--- src/rtl/pipe_pkg.sv ---
`default_nettype none
// ============================================================================
//  Module      : pipe_pkg
//  Description : Shared definitions for the pipeline stage controller:
//                sequencer state encoding and default geometry.
//  Revision    : 1.0  initial release
// ============================================================================
package pipe_pkg;

    localparam int unsigned c_DEF_STAGES = 4;
    localparam int unsigned c_DEF_TAG_W  = 4;

    // Sequencer states
    typedef enum logic [1:0] {
        ST_IDLE  = 2'd0,   // pipe empty
        ST_BUSY  = 2'd1,   // items in flight, accepting
        ST_DRAIN = 2'd2    // not accepting, waiting for the pipe to empty
    } state_t;

endpackage
`default_nettype wire

--- src/rtl/pipe_stage_slot.sv ---
`default_nettype none
// ============================================================================
//  Module      : pipe_stage_slot
//  Description : One pipeline slot: valid bit, tag register and the load
//                enable for the matching datapath register bank.
//  Revision    : 1.0  initial release
//
//  Ports
//    clk        in   1      rising-edge clock
//    rstn       in   1      asynchronous active-low reset
//    i_req      in   1      an item is offered to this slot
//    i_rdy_out  in   1      downstream slot can take this slot's item
//    i_flush    in   1      discard contents
//    i_tag      in   TAG_W  tag of the offered item
//    o_rdy      out  1      this slot can take an item this cycle
//    o_en       out  1      load enable (item enters this slot)
//    o_vld      out  1      slot holds a valid item
//    o_tag      out  TAG_W  tag of the held item
// ============================================================================
module pipe_stage_slot #(
    parameter int TAG_W = 4
) (
    input  logic             clk,
    input  logic             rstn,
    input  logic             i_req,
    input  logic             i_rdy_out,
    input  logic             i_flush,
    input  logic [TAG_W-1:0] i_tag,
    output logic             o_rdy,
    output logic             o_en,
    output logic             o_vld,
    output logic [TAG_W-1:0] o_tag
);

    logic             r_vld;
    logic [TAG_W-1:0] r_tag;
    logic             w_rdy;
    logic             w_en;

    // A slot can take a new item when it is empty or its item moves on,
    // which is what lets bubbles collapse.
    assign w_rdy = ~r_vld | i_rdy_out;
    assign w_en  = i_req & w_rdy & ~i_flush;

    always_ff @(posedge clk or negedge rstn) begin
        if (!rstn) begin
            r_vld <= 1'b0;
            r_tag <= '0;
        end else begin
            if (i_flush) begin
                r_vld <= 1'b0;
            end else begin
                r_vld <= w_en | (r_vld & ~i_rdy_out);
            end
            if (w_en) begin
                r_tag <= i_tag;
            end
        end
    end

    assign o_rdy = w_rdy;
    assign o_en  = w_en;
    assign o_vld = r_vld;
    assign o_tag = r_tag;

endmodule
`default_nettype wire

--- src/rtl/pipe_stage_ctrl.sv ---
`default_nettype none
// ============================================================================
//  Module      : pipe_stage_ctrl
//  Description : Valid/stall sequencer for a STAGES-deep register pipeline.
//                Produces per-stage load enables, tracks valid bits and tags,
//                applies valid/ready backpressure, supports drain and flush.
//  Revision    : 1.0  initial release
//
//  Ports
//    clk         in   1       rising-edge clock
//    rstn        in   1       asynchronous active-low reset
//    in_valid    in   1       upstream item present
//    in_ready    out  1       item accepted this cycle
//    in_tag      in   TAG_W   tag of upstream item
//    out_valid   out  1       last stage holds a valid item
//    out_ready   in   1       consumer accepts item
//    out_tag     out  TAG_W   tag of the last-stage item
//    stage_en    out  STAGES  datapath load enables (bit 0 = first stage)
//    stage_vld   out  STAGES  per-stage valid bits
//    flush       in   1       discard all in-flight items
//    drain_req   in   1       stop accepting and empty the pipe
//    drain_done  out  1       one-cycle pulse when a drain completes
//    occupancy   out  OCC_W   number of valid stages
//    busy        out  1       occupancy != 0
// ============================================================================
module pipe_stage_ctrl
    import pipe_pkg::*;
#(
    parameter int STAGES = c_DEF_STAGES,
    parameter int TAG_W  = c_DEF_TAG_W,
    parameter int OCC_W  = $clog2(STAGES + 1)
) (
    input  logic              clk,
    input  logic              rstn,
    input  logic              in_valid,
    output logic              in_ready,
    input  logic [TAG_W-1:0]  in_tag,
    output logic              out_valid,
    input  logic              out_ready,
    output logic [TAG_W-1:0]  out_tag,
    output logic [STAGES-1:0] stage_en,
    output logic [STAGES-1:0] stage_vld,
    input  logic              flush,
    input  logic              drain_req,
    output logic              drain_done,
    output logic [OCC_W-1:0]  occupancy,
    output logic              busy
);

    state_t              r_state;
    state_t              w_state_nxt;
    logic [OCC_W-1:0]    r_occ;
    logic [OCC_W-1:0]    w_occ_nxt;
    logic                r_done;
    logic                w_done_nxt;

    logic [STAGES:0]     w_rdy;
    logic [STAGES-1:0]   w_req;
    logic [STAGES-1:0]   w_en;
    logic [STAGES-1:0]   w_vld;
    logic [TAG_W-1:0]    w_tag    [STAGES];
    logic [TAG_W-1:0]    w_tag_in [STAGES];

    logic                w_accept_ok;
    logic                w_in_hs;
    logic                w_out_hs;

    // A drain request blocks acceptance in the same cycle it is raised.
    assign w_accept_ok = (r_state != ST_DRAIN) & ~drain_req & ~flush;
    assign w_rdy[STAGES] = out_ready;

    genvar k;
    generate
        for (k = 0; k < STAGES; k++) begin : g_slot
            if (k == 0) begin : g_head
                assign w_req[k]    = in_valid & w_accept_ok;
                assign w_tag_in[k] = in_tag;
            end else begin : g_body
                assign w_req[k]    = w_vld[k-1];
                assign w_tag_in[k] = w_tag[k-1];
            end

            pipe_stage_slot #(
                .TAG_W (TAG_W)
            ) u_slot (
                .clk       (clk),
                .rstn      (rstn),
                .i_req     (w_req[k]),
                .i_rdy_out (w_rdy[k+1]),
                .i_flush   (flush),
                .i_tag     (w_tag_in[k]),
                .o_rdy     (w_rdy[k]),
                .o_en      (w_en[k]),
                .o_vld     (w_vld[k]),
                .o_tag     (w_tag[k])
            );
        end
    endgenerate

    assign in_ready  = w_rdy[0] & w_accept_ok;
    assign out_valid = w_vld[STAGES-1] & ~flush;
    assign out_tag   = w_tag[STAGES-1];
    assign stage_en  = w_en;
    assign stage_vld = w_vld;

    assign w_in_hs  = w_en[0];
    assign w_out_hs = out_valid & out_ready;

    // Occupancy tracks handshakes rather than popcounting the valid bits.
    always_comb begin
        w_occ_nxt = r_occ;
        if (flush) begin
            w_occ_nxt = '0;
        end else if (w_in_hs && !w_out_hs) begin
            w_occ_nxt = r_occ + OCC_W'(1);
        end else if (!w_in_hs && w_out_hs) begin
            w_occ_nxt = r_occ - OCC_W'(1);
        end
    end

    always_comb begin
        w_state_nxt = r_state;
        w_done_nxt  = 1'b0;
        if (flush) begin
            // Flush aborts any drain silently.
            w_state_nxt = ST_IDLE;
        end else begin
            case (r_state)
                ST_IDLE: begin
                    if (drain_req) begin
                        w_state_nxt = ST_DRAIN;
                    end else if (w_in_hs) begin
                        w_state_nxt = ST_BUSY;
                    end
                end
                ST_BUSY: begin
                    if (drain_req) begin
                        w_state_nxt = ST_DRAIN;
                    end else if (w_occ_nxt == '0) begin
                        w_state_nxt = ST_IDLE;
                    end
                end
                ST_DRAIN: begin
                    if (w_occ_nxt == '0) begin
                        w_state_nxt = ST_IDLE;
                        w_done_nxt  = 1'b1;
                    end
                end
                default: begin
                    w_state_nxt = ST_IDLE;
                end
            endcase
        end
    end

    always_ff @(posedge clk or negedge rstn) begin
        if (!rstn) begin
            r_state <= ST_IDLE;
            r_occ   <= '0;
            r_done  <= 1'b0;
        end else begin
            r_state <= w_state_nxt;
            r_occ   <= w_occ_nxt;
            r_done  <= w_done_nxt;
        end
    end

    assign drain_done = r_done;
    assign occupancy  = r_occ;
    assign busy       = (r_occ != '0);

endmodule
`default_nettype wire

--- config.mk ---
export PLATFORM = ihp-sg13g2
export DESIGN_NAME = pipe_stage_ctrl
export DESIGN_NICKNAME = d
export VERILOG_FILES = /design/src/rtl/pipe_pkg.sv /design/src/rtl/pipe_stage_slot.sv /design/src/rtl/pipe_stage_ctrl.sv
export SDC_FILE = /design/constraint.sdc
export NUM_CORES = 1
export LEC_CHECK = 0
export ABC_AREA = 1
export ABC_CLOCK_PERIOD_IN_PS = 1200
export BUFFER_PORTS_ARGS = -buffer_cell sg13g2_buf_2
export CORE_AREA = 18 18 85 88
export DETAILED_ROUTE_END_ITERATION = 10
export DIE_AREA = 0 0 103 106
export PLACE_DENSITY = 0.77
export SLEW_MARGIN = 20
export SYNTH_ARGS = -nofsm -noshare
export SYNTH_HDL_FRONTEND = slang
export SYNTH_SLANG_ARGS = --single-unit
--- constraint.sdc ---
create_clock -name clk -period 1.2 [get_ports clk]
set_input_delay 0.06 -clock clk [delete_from_list [all_inputs] [get_ports clk]]
set_output_delay 0.06 -clock clk [all_outputs]
set_load 0.01 [all_outputs]
--- ihp-sg13g2_excerpts/config.mk ---
# Excerpt of ihp-sg13g2/config.mk
# A value set with ?= is a default, which the design's own settings replace.
export DONT_USE_CELLS += \
sg13g2_lgcp_1 \
sg13g2_sighold \
sg13g2_slgcp_1 \
sg13g2_dfrbp_2
export IO_PLACER_V ?= Metal2
export IO_PLACER_H ?= Metal3
export CORE_MARGIN ?= 17.5
export PLACE_DENSITY ?= 0.65
export MIN_ROUTING_LAYER    ?= Metal2
export MAX_ROUTING_LAYER    ?= Metal5
--- ihp-sg13g2_excerpts/tech.lef ---
# Excerpt of ihp-sg13g2/lef/sg13g2_tech.lef
LAYER Metal1
  TYPE ROUTING ;
  DIRECTION HORIZONTAL ;
  PITCH 0.42 ;
  WIDTH 0.16 ;
END Metal1
LAYER Metal2
  TYPE ROUTING ;
  DIRECTION VERTICAL ;
  PITCH 0.48 ;
  WIDTH 0.20 ;
END Metal2
LAYER Metal3
  TYPE ROUTING ;
  DIRECTION HORIZONTAL ;
  PITCH 0.42 ;
  WIDTH 0.20 ;
END Metal3
LAYER Metal4
  TYPE ROUTING ;
  DIRECTION VERTICAL ;
  PITCH 0.48 ;
  WIDTH 0.20 ;
END Metal4
LAYER Metal5
  TYPE ROUTING ;
  DIRECTION HORIZONTAL ;
  PITCH 0.42 ;
  WIDTH 0.20 ;
END Metal5
# Excerpt of ihp-sg13g2/lef/sg13g2_stdcell.lef
SITE CoreSite
  CLASS CORE ;
  SIZE 0.48 BY 3.78 ;
END CoreSite
--- ihp-sg13g2_excerpts/setRC.tcl ---
# Excerpt of ihp-sg13g2/setRC.tcl
# Resistance in kohm and capacitance in pF, per um of wire. Final timing uses extracted values instead.
set_layer_rc -layer Metal2 -resistance 2.53519E-03 -capacitance 1.69121E-04
set_layer_rc -layer Metal3 -resistance 1.54329E-03 -capacitance 1.82832E-04
set_layer_rc -layer Metal4 -resistance 6.31424E-04 -capacitance 1.66454E-04
set_layer_rc -layer Metal5 -resistance 6.84051E-04 -capacitance 8.57431E-05
set_wire_rc -signal -resistance 2.07259E-03 -capacitance 1.73072E-04
set_wire_rc -clock -resistance 2.48603E-03 -capacitance 1.44812E-04
--- ihp-sg13g2_excerpts/cells.lib ---
/* Parts of the Liberty data used for synthesis and timing (excerpt, values as in the source).
   Cells: for some kinds of gate, the type with the most total area after synthesis (run 1). It also
   covers part of the worst setup path after synthesis (run 1). Some of that path's arcs have their
   delay table, with only the index points near the path's slews and loads. The other tables are
   samples, cut to their first index points. Other cells, attributes and tables are omitted. */
/* ihp-sg13g2/lib/sg13g2_stdcell_typ_1p20V_25C.lib */
library (sg13g2_stdcell_typ_1p20V_25C) {
  delay_model : table_lookup;
  capacitive_load_unit (1,pf);
  leakage_power_unit : "1pW";
  time_unit : "1ns";
  voltage_unit : "1V";
  input_threshold_pct_fall : 50;
  input_threshold_pct_rise : 50;
  nom_temperature : 25;
  nom_voltage : 1.2;
  output_threshold_pct_fall : 50;
  output_threshold_pct_rise : 50;
  slew_lower_threshold_pct_fall : 20;
  slew_lower_threshold_pct_rise : 20;
  slew_upper_threshold_pct_fall : 80;
  slew_upper_threshold_pct_rise : 80;
  operating_conditions (sg13g2_stdcell_typ_1p20V_25C) {
    process : 1;
    temperature : 25;
    voltage : 1.2;
  }
  power_lut_template (POWER_7x7ds1) {
    variable_1 : input_transition_time;
    variable_2 : total_output_net_capacitance;
  }
  lu_table_template (TIMING_DELAY_7x7ds1) {
    variable_1 : input_net_transition;
    variable_2 : total_output_net_capacitance;
  }
  power_lut_template (passive_POWER_7x1ds1) {
    variable_1 : input_transition_time;
  }
  cell (sg13g2_dfrbpq_1) {
    area : 48.9888;
    cell_leakage_power : 510.516;
    pin (Q) {
      direction : "output";
      function : "IQ";
      timing () {
        related_pin : "CLK";
        timing_sense : non_unate;
        timing_type : rising_edge;
        cell_rise (TIMING_DELAY_7x7ds1) {
          index_1 ("0.0186, 0.0966");
          index_2 ("0.001, 0.0234");
          values ( \
            "0.156312, 0.221556", \
            "0.193883, 0.259702" \
          );
        }
      }
    }
    pin (CLK) {
      direction : "input";
      capacitance : 0.00276968;
      internal_power () {
        rise_power (passive_POWER_7x1ds1) {
          index_1 ("0.0186, 0.0966");
          values ( \
            "0.0110468, 0.0106605" \
          );
        }
      }
    }
    pin (D) {
      direction : "input";
      capacitance : 0.00141962;
    }
    pin (RESET_B) {
      direction : "input";
      capacitance : 0.00508666;
    }
    ff (IQ,IQN) {
      clear : "RESET_B'";
      clocked_on : "CLK";
      next_state : "D";
    }
  }
  cell (sg13g2_inv_1) {
    area : 5.4432;
    cell_leakage_power : 63.0032;
    pin (Y) {
      direction : "output";
      function : "!(A)";
    }
    pin (A) {
      direction : "input";
      capacitance : 0.00286745;
    }
  }
  cell (sg13g2_inv_2) {
    area : 7.2576;
    pin (Y) {
      direction : "output";
      function : "!(A)";
      timing () {
        related_pin : "A";
        timing_sense : negative_unate;
        timing_type : combinational;
        cell_fall (TIMING_DELAY_7x7ds1) {
          index_1 ("0.0186, 0.0966, 0.174");
          index_2 ("0.001, 0.0468, 0.078");
          values ( \
            "0.0173028, 0.0716669, 0.106156", \
            "0.0342181, 0.117249, 0.15504", \
            "0.0429622, 0.15119, 0.195612" \
          );
        }
      }
    }
    pin (A) {
      direction : "input";
      capacitance : 0.00567488;
    }
  }
  cell (sg13g2_mux2_1) {
    area : 18.144;
    cell_leakage_power : 246.339;
    pin (X) {
      direction : "output";
      function : "(!S*A0)+(S*A1)";
      internal_power () {
        related_pin : "S";
        rise_power (POWER_7x7ds1) {
          index_1 ("0.0186, 0.0966, 0.174");
          index_2 ("0.001, 0.0234");
          values ( \
            "0.00907677, 0.00945737", \
            "0.00898543, 0.00934673", \
            "0.00895423, 0.00924473" \
          );
        }
      }
    }
    pin (A0) {
      direction : "input";
      capacitance : 0.00278055;
    }
    pin (A1) {
      direction : "input";
      capacitance : 0.00288461;
    }
    pin (S) {
      direction : "input";
      capacitance : 0.00505031;
    }
  }
  cell (sg13g2_nand3_1) {
    area : 9.072;
    cell_leakage_power : 87.1848;
    pin (Y) {
      direction : "output";
      function : "!(A*B*C)";
      timing () {
        related_pin : "A";
        timing_sense : negative_unate;
        timing_type : combinational;
        cell_rise (TIMING_DELAY_7x7ds1) {
          index_1 ("0.0966, 0.174");
          index_2 ("0.001, 0.0234, 0.039");
          values ( \
            "0.0492942, 0.132368, 0.176997", \
            "0.0610425, 0.166523, 0.216295" \
          );
        }
      }
    }
    pin (A) {
      direction : "input";
      capacitance : 0.00287977;
    }
    pin (B) {
      direction : "input";
      capacitance : 0.00300949;
    }
    pin (C) {
      direction : "input";
      capacitance : 0.00297917;
    }
  }
  cell (sg13g2_nor2_2) {
    area : 10.8864;
    pin (Y) {
      direction : "output";
      function : "!(A+B)";
      timing () {
        related_pin : "B";
        timing_sense : negative_unate;
        timing_type : combinational;
        cell_rise (TIMING_DELAY_7x7ds1) {
          index_1 ("0.0186, 0.0966");
          index_2 ("0.001, 0.0234");
          values ( \
            "0.0310609, 0.0993172", \
            "0.0515849, 0.133242" \
          );
        }
      }
    }
    pin (A) {
      direction : "input";
      capacitance : 0.00580332;
    }
    pin (B) {
      direction : "input";
      capacitance : 0.00560432;
    }
  }
  cell (sg13g2_o21ai_1) {
    area : 9.072;
    cell_leakage_power : 126.64;
    pin (Y) {
      direction : "output";
      function : "!((A1+A2)*B1)";
    }
    pin (A1) {
      direction : "input";
      capacitance : 0.00337155;
    }
    pin (A2) {
      direction : "input";
      capacitance : 0.0033406;
    }
    pin (B1) {
      direction : "input";
      capacitance : 0.00320963;
    }
  }
}
# Word-level counts from Yosys, hierarchy flattened
# Cells that the tools add are included.
[word_totals]
ff_bits = 26
[classes]
n_addsub = 2
bitwise = 36
reduce_logical = 7
n_eq_ne = 4
n_mux = 16
[op_table]
columns = ["cell", "count"]
rows = [
  ["$and A1 B1 Y1", 18],
  ["$mux W2", 5],
  ["$not A1 Y1", 10],
  ["$mux W3", 3],
  ["$or A1 B1 Y1", 8],
  ["$mux W1", 7],
  ["$pmux W2 S3", 1],
  ["$ne A4 B3 Y1 const B", 1],
  ["$add A3 B1 Y3 const B", 1],
  ["$logic_not A3 Y1", 1],
  ["$reduce_bool A3 Y1", 1],
  ["$sub A3 B1 Y3 const B", 1],
  ["$eq A2 B1 Y1 const B", 1],
  ["$eq A2 B2 Y1 const B", 1],
  ["$logic_and A1 B1 Y1", 2],
  ["$logic_not A1 Y1", 2],
  ["$logic_not A2 Y1", 1],
  ["$ne A2 B2 Y1 const B", 1],
]

# Logic depth before layout (Yosys ltp)
# Gate-level depths: netlist (run 1).
[logic_depth]
depth_word = 17
depth_mapped = 14

# Hierarchy
# From an unflattened synthesis (run 1), not the netlist that was laid out.
[unflattened]
cells_unflattened = 161
area_unflattened_um2 = 2424.0
[modules_own_cells]
columns = ["mod", "area_each_um2", "seq_area_each_um2", "cells_each", "n_inst"]
rows = [
  ["pipe_stage_slot", 402.8, 244.9, 24, 4],
  ["pipe_stage_ctrl", 812.9, 293.9, 65, 1],
]

# Worst setup path before layout (run 1)
# No wires, ideal clock.
[synth_timing]
path_kind = "reg-to-reg"
startpoint = "reg g_slot[3].u_slot.r_vld"
endpoint = "reg r_state[1]"
setup_ns = 0.118
arrival_time_ns = 0.987
synth_period_minus_slack_ns = 1.105
path_slack_ns = 0.095
required_ns = 1.082
stages_incl_launch_ff = 15
path_cell_list = "dfrbpq_1 inv_2 nor2_2 nand4_1 nand3_1 buf_4 nand2_2 nand2_1 nand2_2 nand2_2 nor2b_2 nor2_2 nand2_2 nand2_2 nand2_2"
[synth_via]
elab_chain_cells = 17
elab_cells_between_ends = 22
cone_classes = "eq/ne (1); mux (7); bitwise (9); reduce/logical (5)"
[synth_rtl]
columns = ["item", "line_no", "text"]
rows = [
  ["from (decl)", "pipe_stage_slot.sv:35", "logic r_vld;"],
  ["from (signal assigned)", "pipe_stage_slot.sv:53", "r_vld <= w_en | (r_vld & ~i_rdy_out);"],
  ["$not A1 Y1", "pipe_stage_slot.sv:42", "assign w_rdy = ~r_vld | i_rdy_out;"],
  ["$or A1 B1 Y1 (4 in a row)", "pipe_stage_slot.sv:42", ""],
  ["$and A1 B1 Y1 (2 in a row)", "pipe_stage_slot.sv:43", "assign w_en = i_req & w_rdy & ~i_flush;"],
  ["$logic_not A1 Y1", "pipe_stage_ctrl.sv:116", "end else if (!w_in_hs && w_out_hs) begin"],
  ["$logic_and A1 B1 Y1", "pipe_stage_ctrl.sv:116", ""],
  ["$mux W3", "pipe_stage_ctrl.sv:116", ""],
  ["$mux W3 *", "pipe_stage_ctrl.sv:114", "end else if (w_in_hs && !w_out_hs) begin"],
  ["$mux W3 *", "pipe_stage_ctrl.sv:112", "if (flush) begin"],
  ["named net w_occ_nxt[0]", "pipe_stage_ctrl.sv:53", "logic [OCC_W-1:0] w_occ_nxt;"],
  ["$logic_not A3 Y1 *", "pipe_stage_ctrl.sv:139, pipe_stage_ctrl.sv:144", ""],
  ["$mux W2 *", "-", ""],
  ["$mux W2", "-", ""],
  ["$pmux W2 S3 *", "-", ""],
  ["$mux W2 *", "-", ""],
  ["to (signal assigned)", "pipe_stage_ctrl.sv:162", "r_state <= w_state_nxt;"],
  ["to (decl)", "pipe_stage_ctrl.sv:50", "state_t r_state;"],
]
# The timed path passes the listed nets; every way through them passes the cells marked *.
# A chain may end at the register's enable or synchronous reset.

# Final worst setup path (run 1)
# Same ends and word-level chain as after synthesis.

# The excerpt's cells in the synthesized netlist (run 1)
[synth_cells_by_type]
columns = ["lib_cell", "count", "area_um2"]
rows = [
  ["dfrbpq_1", 26, 1273.7],
  ["mux2_1", 8, 145.2],
  ["nand3_1", 14, 127.0],
  ["inv_1", 20, 108.9],
  ["o21ai_1", 9, 81.6],
  ["nor2_2", 3, 32.7],
  ["inv_2", 2, 14.5],
  ["other types (12)", 60, 542.5],
  ["total", 142, 2326.1],
]

# Worst setup path after synthesis (run 1), arc by arc
# No wires, ideal clock.
[synth_launch]
path_kind = "reg-to-reg"
launch_clk_at_ns = 0.0000
[synth_arcs]
columns = ["lib_cell", "arc", "edge_in_out", "input_transition_ns", "load_cap_pF", "arc_delay_ns"]
rows = [
  ["dfrbpq_1", "CLK -> Q", "rise -> rise", 0.0000, 0.0112, 0.1770],
  ["inv_2", "A -> Y", "rise -> fall", 0.0562, 0.0083, 0.0363],
  ["nor2_2", "B -> Y", "fall -> rise", 0.0253, 0.0088, 0.0570],
  ["nand4_1", "A -> Y", "rise -> fall", 0.0550, 0.0087, 0.1320],
  ["nand3_1", "A -> Y", "fall -> rise", 0.1345, 0.0039, 0.0671],
  ["buf_4", "A -> X", "rise -> rise", 0.0524, 0.0379, 0.1192],
  ["nand2_2", "A -> Y", "rise -> fall", 0.0551, 0.0114, 0.0626],
  ["nand2_1", "A -> Y", "fall -> rise", 0.0518, 0.0057, 0.0470],
  ["nand2_2", "A -> Y", "rise -> fall", 0.0581, 0.0084, 0.0563],
  ["nand2_2", "A -> Y", "fall -> rise", 0.0462, 0.0058, 0.0349],
  ["nor2b_2", "A -> Y", "rise -> fall", 0.0367, 0.0069, 0.0326],
  ["nor2_2", "B -> Y", "fall -> rise", 0.0299, 0.0057, 0.0487],
  ["nand2_2", "A -> Y", "rise -> fall", 0.0434, 0.0084, 0.0516],
  ["nand2_2", "A -> Y", "fall -> rise", 0.0414, 0.0057, 0.0334],
  ["nand2_2", "A -> Y", "rise -> fall", 0.0298, 0.0014, 0.0317],
]
[synth_capture]
arrival_time_ns = 0.9873
required_ns = 1.0821
path_slack_ns = 0.0948

==> summary.txt, run 1 <==
=======================================================================================
Total wire length                                                               3.97 mm
Hold bufs inserted after CTS                                                          0
Leakage power figure                                                             125 nW
Series of cell instances along the critical path                           inv_2 -> nor2_2 -> nand4_1 -> nand3_1 -> nand2_2 -> nand3_1 -> nor2b_2 -> nor2_2 -> nand2_2 -> nand2_2 -> nand2_2
DRT Metal2 WL                                                                   2.13 mm
Data required time at the worst endpoint                                        1.29 ns
Commonest non-fill, non-tap cells in the layout                            sg13g2_buf_2 (35), sg13g2_dfrbpq_1 (25), sg13g2_inv_1 (22), sg13g2_buf_1 (17), sg13g2_nand2_1 (15)
Metal4 layer wire length in the routed design                               183 microns
Finished Core Util                                                                0.595
Die height                                                                  106 microns
Buffer depth of the longest clock path                                                2
Kind of path behind the tightest hold check                                      in2reg
Worst reg-to-reg setup slack                                                   -0.02 ns
CTS sink cnt                                                                         26
Number of distinct standard cells referenced by the synthesized netlist              19
Die footprint                                                              0.0109 sq mm
Portion of the post-synthesis area used by sequential elements                    0.548
Number of tapcells                                                                    0
Final setup violation count                                                           3
Number of standard cells after synthesis                                            142
Actual slew at the worst max-slew pin                                          0.235 ns
Antenna fix cells                                                                     0
Fin crit period                                                                 1.22 ns
Number of cells on the worst reg-to-reg path                                         11
Area added between synthesis and finish                                           16.1%
Buffers & Inverters on Critical Path                                                  1
Max-slew violation count                                                              0
H-tree depth reported by CTS                                                          2
Most common cell after layout, fill and taps aside                         sg13g2_buf_2
Worst-case hold slack                                                         0.0412 ns
Portion of synthesized cell area occupied by the leading cell type                0.548
Critical Path Sink Type                                                       flip-flop
Violated checks                                                            setup timing
Worst setup timing slack at the placement stage                               0.0160 ns
Count of antenna-violating nets left after detailed routing                           0
Post-synthesis register bit count                                                    26
Overflow left after global routing                                                    0
Clock tree from TritonCTS                                                         built
Fmax                                                                            818 MHz
Peak per-stage delay on the critical path                                       0.21 ns
Number of violations reported at the end of detailed-routing iteration 0             49
Kind of critical path                                                           reg2reg
Number of logic stages on the critical path including buffering                      11
Area of the mapped netlist                                                 0.00233 sq mm
Relative slew margins                                                             0.906
Pwr per Cell Area                                                           664 mW/mm^2
Largest cells by area after synthesis                                      sg13g2_dfrbpq_1 (55%), sg13g2_mux2_1 (6.2%), sg13g2_nand3_1 (5.5%)
Initial Util                                                                      0.512
Number of global-route vias before repair                                          1064
Count of input and output buffers                                                    28
Total global routing track utilization                                           0.0534
Final hold violation count                                                            0
Placeable Area                                                             0.00454 sq mm
HPWL after DPL                                                                  3.11 mm
Biggest fanout along the worst timing path                                            4
Area leader, netlist                                                       sg13g2_dfrbpq_1
Maximum Capacitance Violations                                                        0
Wire length of the first global-routing pass                                    6.38 mm
Flip-flop and latch area                                                   0.00128 sq mm
Root buf cell                                                              sg13g2_buf_2
WL Metal3                                                                       1.66 mm
Critical path startpoint                                                   g_slot[3].u_slot.o_vld$_DFF_PN0_
Top layer reached by signal wires                                                Metal4
Largest net degree at the start of global routing                                     9
Die W                                                                       103 microns
Post-synthesis net count                                                            152
Clock network latency to the later pin of the worst-skew pair                   0.20 ns
Weighted congestion reported at the end of routability-driven placement           0.491
Routed vias                                                                        1015
Number of antenna violations at the first check in global routing                     0
Vias per cell                                                                      5.49
Total number of placement rows                                                       18
Yosys warning total                                                                   1
I/O pin cnt                                                                          29
Fillcell total                                                                      265
CTS buffer count                                                                      5
Critical Path Slowest Stage Cell                                           sg13g2_dfrbpq_2
Total DRC errors in the routed layout                                                 0
Most frequent cell on the critical path                                    sg13g2_nand2_2
Net count reported at finish                                                        195
RSZ-0062 raised after global routing                                               true
CTS clk-pin slew, worst paths                                                   0.08 ns
Syn avg cell area                                                            16.4 sq um
Result of the run                                                          finished, violations left
Fraction of layout cells with a size suffix above 1                               0.303
Number of detailed-route iterations in the first pass                                 4
Area of the multi-input gates                                                 849 sq um
Start point of the worst min-delay path                                       in_tag[0]
Worst Clk Skew                                                               0.00783 ns
DR WL/cell                                                                 21.5 microns
Dominant delay contributor by cell family on the critical path             simple AND/OR/NAND/NOR gates
Maximum ir drop on the vdd rail                                                 3.63 mV
Hold depth                                                                            2
Worst path arrival time                                                         1.31 ns
Crit path launch type                                                         flip-flop
Max-fanout violation count                                                            0
Crit share post-route                                                              1.02
Worst-case setup margin in the final layout                                  -0.0221 ns
Launching point of the worst reg2reg path                                  g_slot[3].u_slot.o_vld$_DFF_PN0_
=======================================================================================
flip-flops by register name (all words and copies together), names as in the netlist:
name,flops
g_slot.u_slot.o_tag,16
g_slot.u_slot.o_vld,4
occupancy,3
r_state,2
drain_done,1
worst paths after layout:
kind	end
worst max-delay path	r_state[1]$_DFFE_PN0P_
worst min-delay path	g_slot[0].u_slot.o_tag[0]$_DFFE_PN0P_
worst max register to register	r_state[1]$_DFFE_PN0P_
worst min register to register	g_slot[1].u_slot.o_tag[1]$_DFFE_PN0P_
max in group asynchronous	r_state[0]$_DFFE_PN0P_
min in group asynchronous	g_slot[3].u_slot.o_tag[1]$_DFFE_PN0P_
power by group:
group	internal (mW)	total, mW	switching, mW
Clock	0.0891	0.266	0.177
Sequential	1.32	1.35	0.0323
Combinational	0.0850	0.176	0.0910
Yosys cell counts:
cell and n:
sg13g2_dfrbpq_1 26, sg13g2_o21ai_1 9, sg13g2_nand3_1 14, sg13g2_inv_1 20, sg13g2_buf_4 2, sg13g2_nor2b_1 2, sg13g2_a21oi_1 5, sg13g2_nand3b_1 1
sg13g2_nor3_1 4, sg13g2_buf_1 9, sg13g2_nand4_1 2, sg13g2_mux2_1 8, sg13g2_nor3_2 2, sg13g2_nor2b_2 3, sg13g2_nand2_1 16, sg13g2_nor2_2 3
sg13g2_nor2_1 7, sg13g2_nand2_2 7, sg13g2_inv_2 2
area by class of cell:
cell class | count | share of cell area
clock buffers | 5 | 0.0168
clock inverters | 2 | 0.00403
inverters | 22 | 0.0457
multi-input cells | 83 | 0.315
flip-flops and latches | 26 | 0.472
repair buffers | 47 | 0.147
per-stage QoR:
step | TNS [ns] | cells | area, sq um | power [mW]
2_1_floorplan | 0 | 142 | 2330 | 1.48
3_3_place_gp | 0 | 169 | 2560 | 1.54
3_5_place_dp | 0 | 169 | 2560 | 1.55
4_1_cts | -0.0517 | 181 | 2650 | 1.80
5_1_grt | -0.437 | 185 | 2700 | 1.86
6_report | -0.0347 | 185 | 2700 | 1.79
cell families after synthesis:
family | synth area share
AO/OA/AOI/OAI | 0.0546
buffers and inverters | 0.0936
flip-flops | 0.548
multiplexers | 0.0624
AND/OR/NAND/NOR | 0.242
routing by layer:
| layer | GRT usage | up-vias |
|---|---|---|
| Metal1 | - | 553 |
| Metal3 | 0.0824 | 30 |
| Metal4 | 0.00467 | 0 |
| Metal2 | 0.135 | 432 |
| Metal5 | 0 | - |
timing repair:
action,in CTS,in global routing
setup buffers,5,4
endpoints found under the setup margin,3,11
pin swaps,4,7
gates resized for setup,1,5
Power figures use the tool's default switching activity.
==> run 2: changes to the inputs <==
--- a/config.mk
+++ b/config.mk
@@ -8,10 +8,11 @@
 export ABC_AREA = 1
 export ABC_CLOCK_PERIOD_IN_PS = 1200
 export BUFFER_PORTS_ARGS = -buffer_cell sg13g2_buf_2
-export CORE_AREA = 18 18 85 88
+export CORE_AREA = 18 18 101 104
+export CTS_BUF_LIST = sg13g2_buf_4
 export DETAILED_ROUTE_END_ITERATION = 10
-export DIE_AREA = 0 0 103 106
-export PLACE_DENSITY = 0.77
+export DIE_AREA = 0 0 119 122
+export PLACE_DENSITY = 0.53
 export SLEW_MARGIN = 20
 export SYNTH_ARGS = -nofsm -noshare
 export SYNTH_HDL_FRONTEND = slang
==> constraint.sdc (replaced) <==
create_clock -name clk -period 1.2 [get_ports clk]
set_input_delay 0.12 -clock clk [delete_from_list [all_inputs] [get_ports clk]]
set_output_delay 0.12 -clock clk [all_outputs]
set_load 0.01 [all_outputs]
==> run 2 against run 1 <==
Compared with the run above: the run now ends clean; via count is 1.7% higher; register-to-register slack better by 0.03 ns; clock power is 29% higher; cell count is 2.7% higher; clock skew is 0.00085 ns lower; sequential power hardly changed; critical endpoint is now drain_done$_DFF_PN0_; die area is 33% higher; maximum frequency is 2.3% higher; non-clock buffer count is 5 higher; global-route usage is 0.97 points lower; total power is 4.7% higher; worst hold slack better by 0.072 ns.
==> summary.txt, run 2 (synthesis results as in run 1) <==
=======================================================================================
Kind of critical path                                                           reg2reg
Switching share of power                                                          0.162
Die footprint                                                              0.0145 sq mm
Fillcell total                                                                      451
Number of detailed-route iterations in the first pass                                 4
Fmax                                                                            837 MHz
Weighted congestion reported at the end of routability-driven placement           0.479
Crit path launch type                                                         flip-flop
Critical Path Slowest Stage Cell                                           sg13g2_dfrbpq_2
Final hold violation count                                                            0
Placeable Area                                                             0.00687 sq mm
Kind of path behind the tightest hold check                                      in2reg
Number of cells on the worst reg-to-reg path                                         10
WL Metal3                                                                       1.90 mm
Max-slew violation count                                                              0
Metal4 layer wire length in the routed design                               114 microns
Number of violations reported at the end of detailed-routing iteration 0             79
Maximum Capacitance Violations                                                        0
Critical Path Sink Type                                                       flip-flop
Fraction of layout cells with a size suffix above 1                               0.316
Worst-case setup margin in the final layout                                  0.00563 ns
Final instance area                                                        0.00278 sq mm
Actual slew at the worst max-slew pin                                          0.234 ns
CTS buffer count                                                                      5
Fin crit period                                                                 1.19 ns
Die height                                                                  122 microns
Final setup violation count                                                           0
Pwr per Cell Area                                                           675 mW/mm^2
Total global routing track utilization                                           0.0437
Wire length of the first global-routing pass                                    6.78 mm
Total wire length                                                               4.32 mm
Worst path arrival time                                                         1.27 ns
HPWL after DPL                                                                  3.34 mm
Initial Util                                                                      0.339
Launching point of the worst reg2reg path                                  g_slot[3].u_slot.o_vld$_DFF_PN0_
Number of global-route vias before repair                                          1044
Maximum ir drop on the vdd rail                                                 3.74 mV
Clock network latency to the later pin of the worst-skew pair                   0.20 ns
Max FFs per register                                                                 16
Clock share of power                                                              0.182
Overflow left after global routing                                                    0
Area of placed instances                                                   0.00260 sq mm
Vias per cell                                                                      5.43
Portion of total power attributed to combinational logic                          0.093
DRT Metal2 WL                                                                   2.31 mm
Commonest non-fill, non-tap cells in the layout                            sg13g2_buf_2 (33), sg13g2_dfrbpq_1 (25), sg13g2_inv_1 (22), sg13g2_buf_1 (18), sg13g2_nand2_1 (15)
Switching power total                                                            305 uW
Die W                                                                       119 microns
Worst reg-to-reg setup slack                                                   0.006 ns
Count of input and output buffers                                                    28
Critical path startpoint                                                   g_slot[3].u_slot.o_vld$_DFF_PN0_
Antenna fix cells                                                                     0
Biggest fanout along the worst timing path                                            3
Worst-case hold slack                                                          0.113 ns
Most common cell after layout, fill and taps aside                         sg13g2_buf_2
Hold bufs inserted after CTS                                                          0
Area added between synthesis and finish                                           19.5%
Power share of the sequential group                                               0.724
Net count reported at finish                                                        200
I/O pin cnt                                                                          29
Result of the run                                                             completed
CTS clk-pin slew, worst paths                                                   0.05 ns
Series of cell instances along the critical path                           inv_4 -> nor2_2 -> nand4_1 -> buf_1 -> nand4_1 -> nand3b_1 -> nor2b_2 -> nor2_2 -> nand2_2 -> nor2b_1
Total DRC errors in the routed layout                                                 0
DR WL/cell                                                                 22.8 microns
Area of the multi-input gates                                                 849 sq um
Clock tree from TritonCTS                                                         built
Leakage power figure                                                             264 nW
Routed vias                                                                        1032
CTS sink cnt                                                                         26
Crit share post-route                                                             0.995
Largest net degree at the start of global routing                                     9
Worst setup timing slack at the placement stage                              -0.0609 ns
Buffer depth of the longest clock path                                                2
Relative slew margins                                                             0.907
Root buf cell                                                              sg13g2_buf_4
Count of antenna-violating nets left after detailed routing                           0
H-tree depth reported by CTS                                                          2
Cell-internal power                                                             1.57 mW
Total number of placement rows                                                       22
Flip-flop and latch area                                                   0.00128 sq mm
Worst Clk Skew                                                               0.00698 ns
Reg-to-reg critical path endpoint                                          drain_done$_DFF_PN0_
Number of antenna violations at the first check in global routing                     0
End of the critical path                                                   drain_done$_DFF_PN0_
Number of tapcells                                                                    0
Data required time at the worst endpoint                                        1.27 ns
Max-fanout violation count                                                            0
Peak per-stage delay on the critical path                                       0.21 ns
RSZ-0062 raised after global routing                                               true
=======================================================================================
-- run 2: cell types whose count changed in the layout (fill, tap and decap cells not counted) --
cell          change
sg13g2_buf_4      +6
sg13g2_buf_2      -2
sg13g2_buf_1      +1
sg13g2_inv_2      -1
sg13g2_inv_4      +1
-- run 2: worst min-delay path by stage --
stage | startpoint | endpoint | slack, ns | cells after the start
floorplan | rstn | drain_done$_DFF_PN0_ | 0.22 | 0
global placement | g_slot[0].u_slot.o_tag[2]$_DFFE_PN0P_ | g_slot[1].u_slot.o_tag[2]$_DFFE_PN0P_ | 0.28 | 2
detailed placement | g_slot[2].u_slot.o_tag[3]$_DFFE_PN0P_ | g_slot[2].u_slot.o_tag[3]$_DFFE_PN0P_ | 0.28 | 2
CTS | in_tag[1] | g_slot[0].u_slot.o_tag[1]$_DFFE_PN0P_ | 0.11 | 2
global route | in_tag[2] | g_slot[0].u_slot.o_tag[2]$_DFFE_PN0P_ | 0.1 | 2
finish | drain_req | r_state[1]$_DFFE_PN0P_ | 0.11 | 3
-- run 2: worst max-delay path: cells and delay by family, from the launching register on --
kind	cells	cell delay [ns]
simple gates	8	0.72
flops	1	0.21
buf+inv	2	0.15
-- run 2: per-layer routing --
metal	GRT usage	share of wire	up-vias
Metal5	0	0	-
Metal4	0.000680	0.026	0
Metal1	-	-	570
Metal2	0.110	0.53	435
Metal3	0.0696	0.44	27
-- run 2: repair_timing --
action                                  in CTS  in global routing
hold endpoints to repair                     0                  0
gates resized for setup                      4                  4
pin swaps                                    4                  7
endpoints found under the setup margin       7                 12
setup buffers                                3                  7
-- run 2: per-stage QoR --
stage / setup TNS (ns) / util / std cells / power (mW)
after floorplan: 0 / - / 142 / 1.48
after global placement: -0.0111 / 0.378 / 174 / 1.55
after detailed placement: -0.146 / 0.378 / 174 / 1.55
after CTS: -0.0524 / 0.395 / 184 / 1.89
after global routing: -0.606 / 0.405 / 190 / 1.97
final: 0 / 0.405 / 190 / 1.88
-- run 2: power groups by stage --
stage / sequential (mW) / combinational, mW / clock [mW]
floorplan: 1.37 / 0.107 / 0
global placement: 1.37 / 0.171 / 0
detailed placement: 1.38 / 0.175 / 0
CTS: 1.36 / 0.177 / 0.358
global route: 1.37 / 0.200 / 0.398
finish: 1.36 / 0.175 / 0.342
-- run 2: area by class of cell --
type	count	share of cell area
clock buffers	5	0.0261
clock inverters	2	0.00392
inverters	22	0.0457
multi-input cells	83	0.305
flip-flops and latches	26	0.459
repair buffers	52	0.160
==> run 3: changes to the inputs <==
--- a/config.mk
+++ b/config.mk
@@ -8,10 +8,11 @@
 export ABC_AREA = 1
 export ABC_CLOCK_PERIOD_IN_PS = 1200
 export BUFFER_PORTS_ARGS = -buffer_cell sg13g2_buf_2
-export CORE_AREA = 18 18 101 104
+export CORE_AREA = 18 18 88 119
 export CTS_BUF_LIST = sg13g2_buf_4
 export DETAILED_ROUTE_END_ITERATION = 10
-export DIE_AREA = 0 0 119 122
+export DIE_AREA = 0 0 106 137
+export MAX_ROUTING_LAYER = Metal4
 export PLACE_DENSITY = 0.53
 export SLEW_MARGIN = 20
 export SYNTH_ARGS = -nofsm -noshare
==> run 3 against run 2 <==
Compared with the run above: worst hold slack gained 0.0019 ns; design area grew 2.2%; register-to-register slack gained 0.03 ns; cell count grew 3.7%.
==> summary.txt, run 3 (synthesis results as in run 1) <==
=======================================================================================
Power share of the sequential group                                               0.720
Crit share post-route                                                             0.974
Number of antenna violations at the first check in global routing                     0
Crit path launch type                                                         flip-flop
Result of the run                                                             completed
WL Metal3                                                                       1.61 mm
Die footprint                                                              0.0145 sq mm
Data required time at the worst endpoint                                        1.29 ns
Critical Path Sink Type                                                       flip-flop
Biggest fanout along the worst timing path                                            3
Number of violations reported at the end of detailed-routing iteration 0             57
CTS sink cnt                                                                         26
HPWL after DPL                                                                  3.32 mm
Final hold violation count                                                            0
Hold bufs inserted after CTS                                                          0
Placeable Area                                                             0.00684 sq mm
Net count reported at finish                                                        207
Number of cells on the worst reg-to-reg path                                         11
Die W                                                                       106 microns
Setup TNS                                                                          0 ns
Switching power total                                                            310 uW
Fin crit period                                                                 1.17 ns
Most common cell after layout, fill and taps aside                         sg13g2_buf_2
Die height                                                                  137 microns
Actual slew at the worst max-slew pin                                          0.222 ns
Total wire length                                                               4.25 mm
Total DRC errors in the routed layout                                                 0
Area of the multi-input gates                                                 853 sq um
Final setup violation count                                                           0
H-tree depth reported by CTS                                                          2
Count of input and output buffers                                                    28
Count of antenna-violating nets left after detailed routing                           0
DR WL/cell                                                                 21.6 microns
Total number of placement rows                                                       26
Fmax                                                                            856 MHz
Number of detailed-route iterations in the first pass                                 4
Clock tree from TritonCTS                                                         built
Flip-flop and latch area                                                   0.00128 sq mm
Maximum ir drop on the vdd rail                                                 3.35 mV
Area added between synthesis and finish                                           22.2%
Wire length of the first global-routing pass                                    6.62 mm
Commonest non-fill, non-tap cells in the layout                            sg13g2_buf_2 (29), sg13g2_buf_1 (28), sg13g2_dfrbpq_1 (24), sg13g2_inv_1 (22)
DRT Metal2 WL                                                                   2.62 mm
Kind of critical path                                                           reg2reg
RSZ-0062 raised after global routing                                               true
Max FFs per register                                                                 16
Switching share of power                                                          0.164
Antenna fix cells                                                                     0
Vias per cell                                                                      5.17
Metal4 layer wire length in the routed design                                17 microns
Pwr per Cell Area                                                           664 mW/mm^2
Kind of path behind the tightest hold check                                      in2reg
Final instance area                                                        0.00284 sq mm
Clock share of power                                                              0.182
Portion of total power attributed to combinational logic                          0.098
Max-fanout violation count                                                            0
Largest net degree at the start of global routing                                     9
Number of tapcells                                                                    0
Hold depth                                                                            2
Relative slew margins                                                             0.912
Max-slew violation count                                                              0
Root buf cell                                                              sg13g2_buf_4
Worst path arrival time                                                         1.26 ns
I/O pin cnt                                                                          29
Routed vias                                                                        1018
Worst Clk Skew                                                               0.00434 ns
Cell-internal power                                                             1.58 mW
Fillcell total                                                                      442
Buffer depth of the longest clock path                                                2
Initial Util                                                                      0.340
Number of global-route vias before repair                                          1072
Worst-case hold slack                                                          0.115 ns
Weighted congestion reported at the end of routability-driven placement           0.575
Clock network latency to the later pin of the worst-skew pair                   0.20 ns
CTS buffer count                                                                      5
Maximum Capacitance Violations                                                        0
CTS clk-pin slew, worst paths                                                   0.05 ns
Overflow left after global routing                                                    0
Fraction of layout cells with a size suffix above 1                               0.299
Total global routing track utilization                                           0.0583
Leakage power figure                                                             262 nW
Area of placed instances                                                   0.00264 sq mm
=======================================================================================
## run 3: final timing paths
| path | startpoint | endpoint | slack, ns |
|---|---|---|---|
| min in group asynchronous | rstn | g_slot[2].u_slot.o_tag[2]$_DFFE_PN0P_ | 0.12 |
| hold / removal | in_tag[0] | g_slot[0].u_slot.o_tag[0]$_DFFE_PN0P_ | 0.11 |
| setup reg to reg | g_slot[3].u_slot.o_vld$_DFF_PN0_ | r_state[1]$_DFFE_PN0P_ | 0.03 |
| setup / recovery | g_slot[3].u_slot.o_vld$_DFF_PN0_ | r_state[1]$_DFFE_PN0P_ | 0.03 |
| hold reg to reg | g_slot[0].u_slot.o_tag[2]$_DFFE_PN0P_ | g_slot[1].u_slot.o_tag[2]$_DFFE_PN0P_ | 0.30 |
| max in group asynchronous | rstn | g_slot[1].u_slot.o_tag[1]$_DFFE_PN0P_ | 0.79 |
## run 3: critical path, cell delays in order (launching register included)
cell and delay, ns:
sg13g2_dfrbpq_2 0.20, sg13g2_inv_2 0.03, sg13g2_nor2_2 0.07, sg13g2_nand4_1 0.13
sg13g2_buf_1 0.11, sg13g2_nand4_1 0.08, sg13g2_nand3b_1 0.13, sg13g2_nor2b_2 0.12
sg13g2_nor2_2 0.06, sg13g2_nand2_2 0.06, sg13g2_nand2_2 0.04, sg13g2_nand2_2 0.03
## run 3: timing repair
action                     4_1_cts  5_1_grt
setup endpoints to repair        1        9
gates resized for setup          1        7
pin swaps                        1        8
setup buffers                    0       11
## run 3: per-stage QoR
stage	utilization	worst slack (ns)	power, mW	cells
6_report	0.415	0.0318	1.89	197
5_1_grt	0.415	-0.0970	1.96	197
4_1_cts	0.399	0.0232	1.89	186
3_5_place_dp	0.386	-0.0531	1.55	179
3_3_place_gp	0.386	-0.0158	1.55	179
2_1_floorplan	-	0.0948	1.48	142
## run 3: area by class of cell
cell class / count / area share
multi-input combinational: 83 / 0.300
inverter: 22 / 0.0434
timing repair buffer: 59 / 0.178
clock inverter: 2 / 0.00383
sequential: 26 / 0.450
clock buffer: 5 / 0.0255
## run 3: power by group through the flow
| stage | sequential (mW) | combinational [mW] | clock, mW |
|---|---|---|---|
| 3_3_place_gp | 1.37 | 0.174 | 0 |
| 2_1_floorplan | 1.37 | 0.107 | 0 |
| 5_1_grt | 1.37 | 0.207 | 0.388 |
| 4_1_cts | 1.36 | 0.179 | 0.354 |
| 6_report | 1.36 | 0.185 | 0.343 |
| 3_5_place_dp | 1.38 | 0.176 | 0 |
## run 3: metal layers
metal	vias to the layer above	part of all wire	track usage
Metal5	-	0	-
Metal4	0	0.0040	0
Metal3	8	0.38	0.0588
Metal2	433	0.62	0.116
Metal1	577	-	-
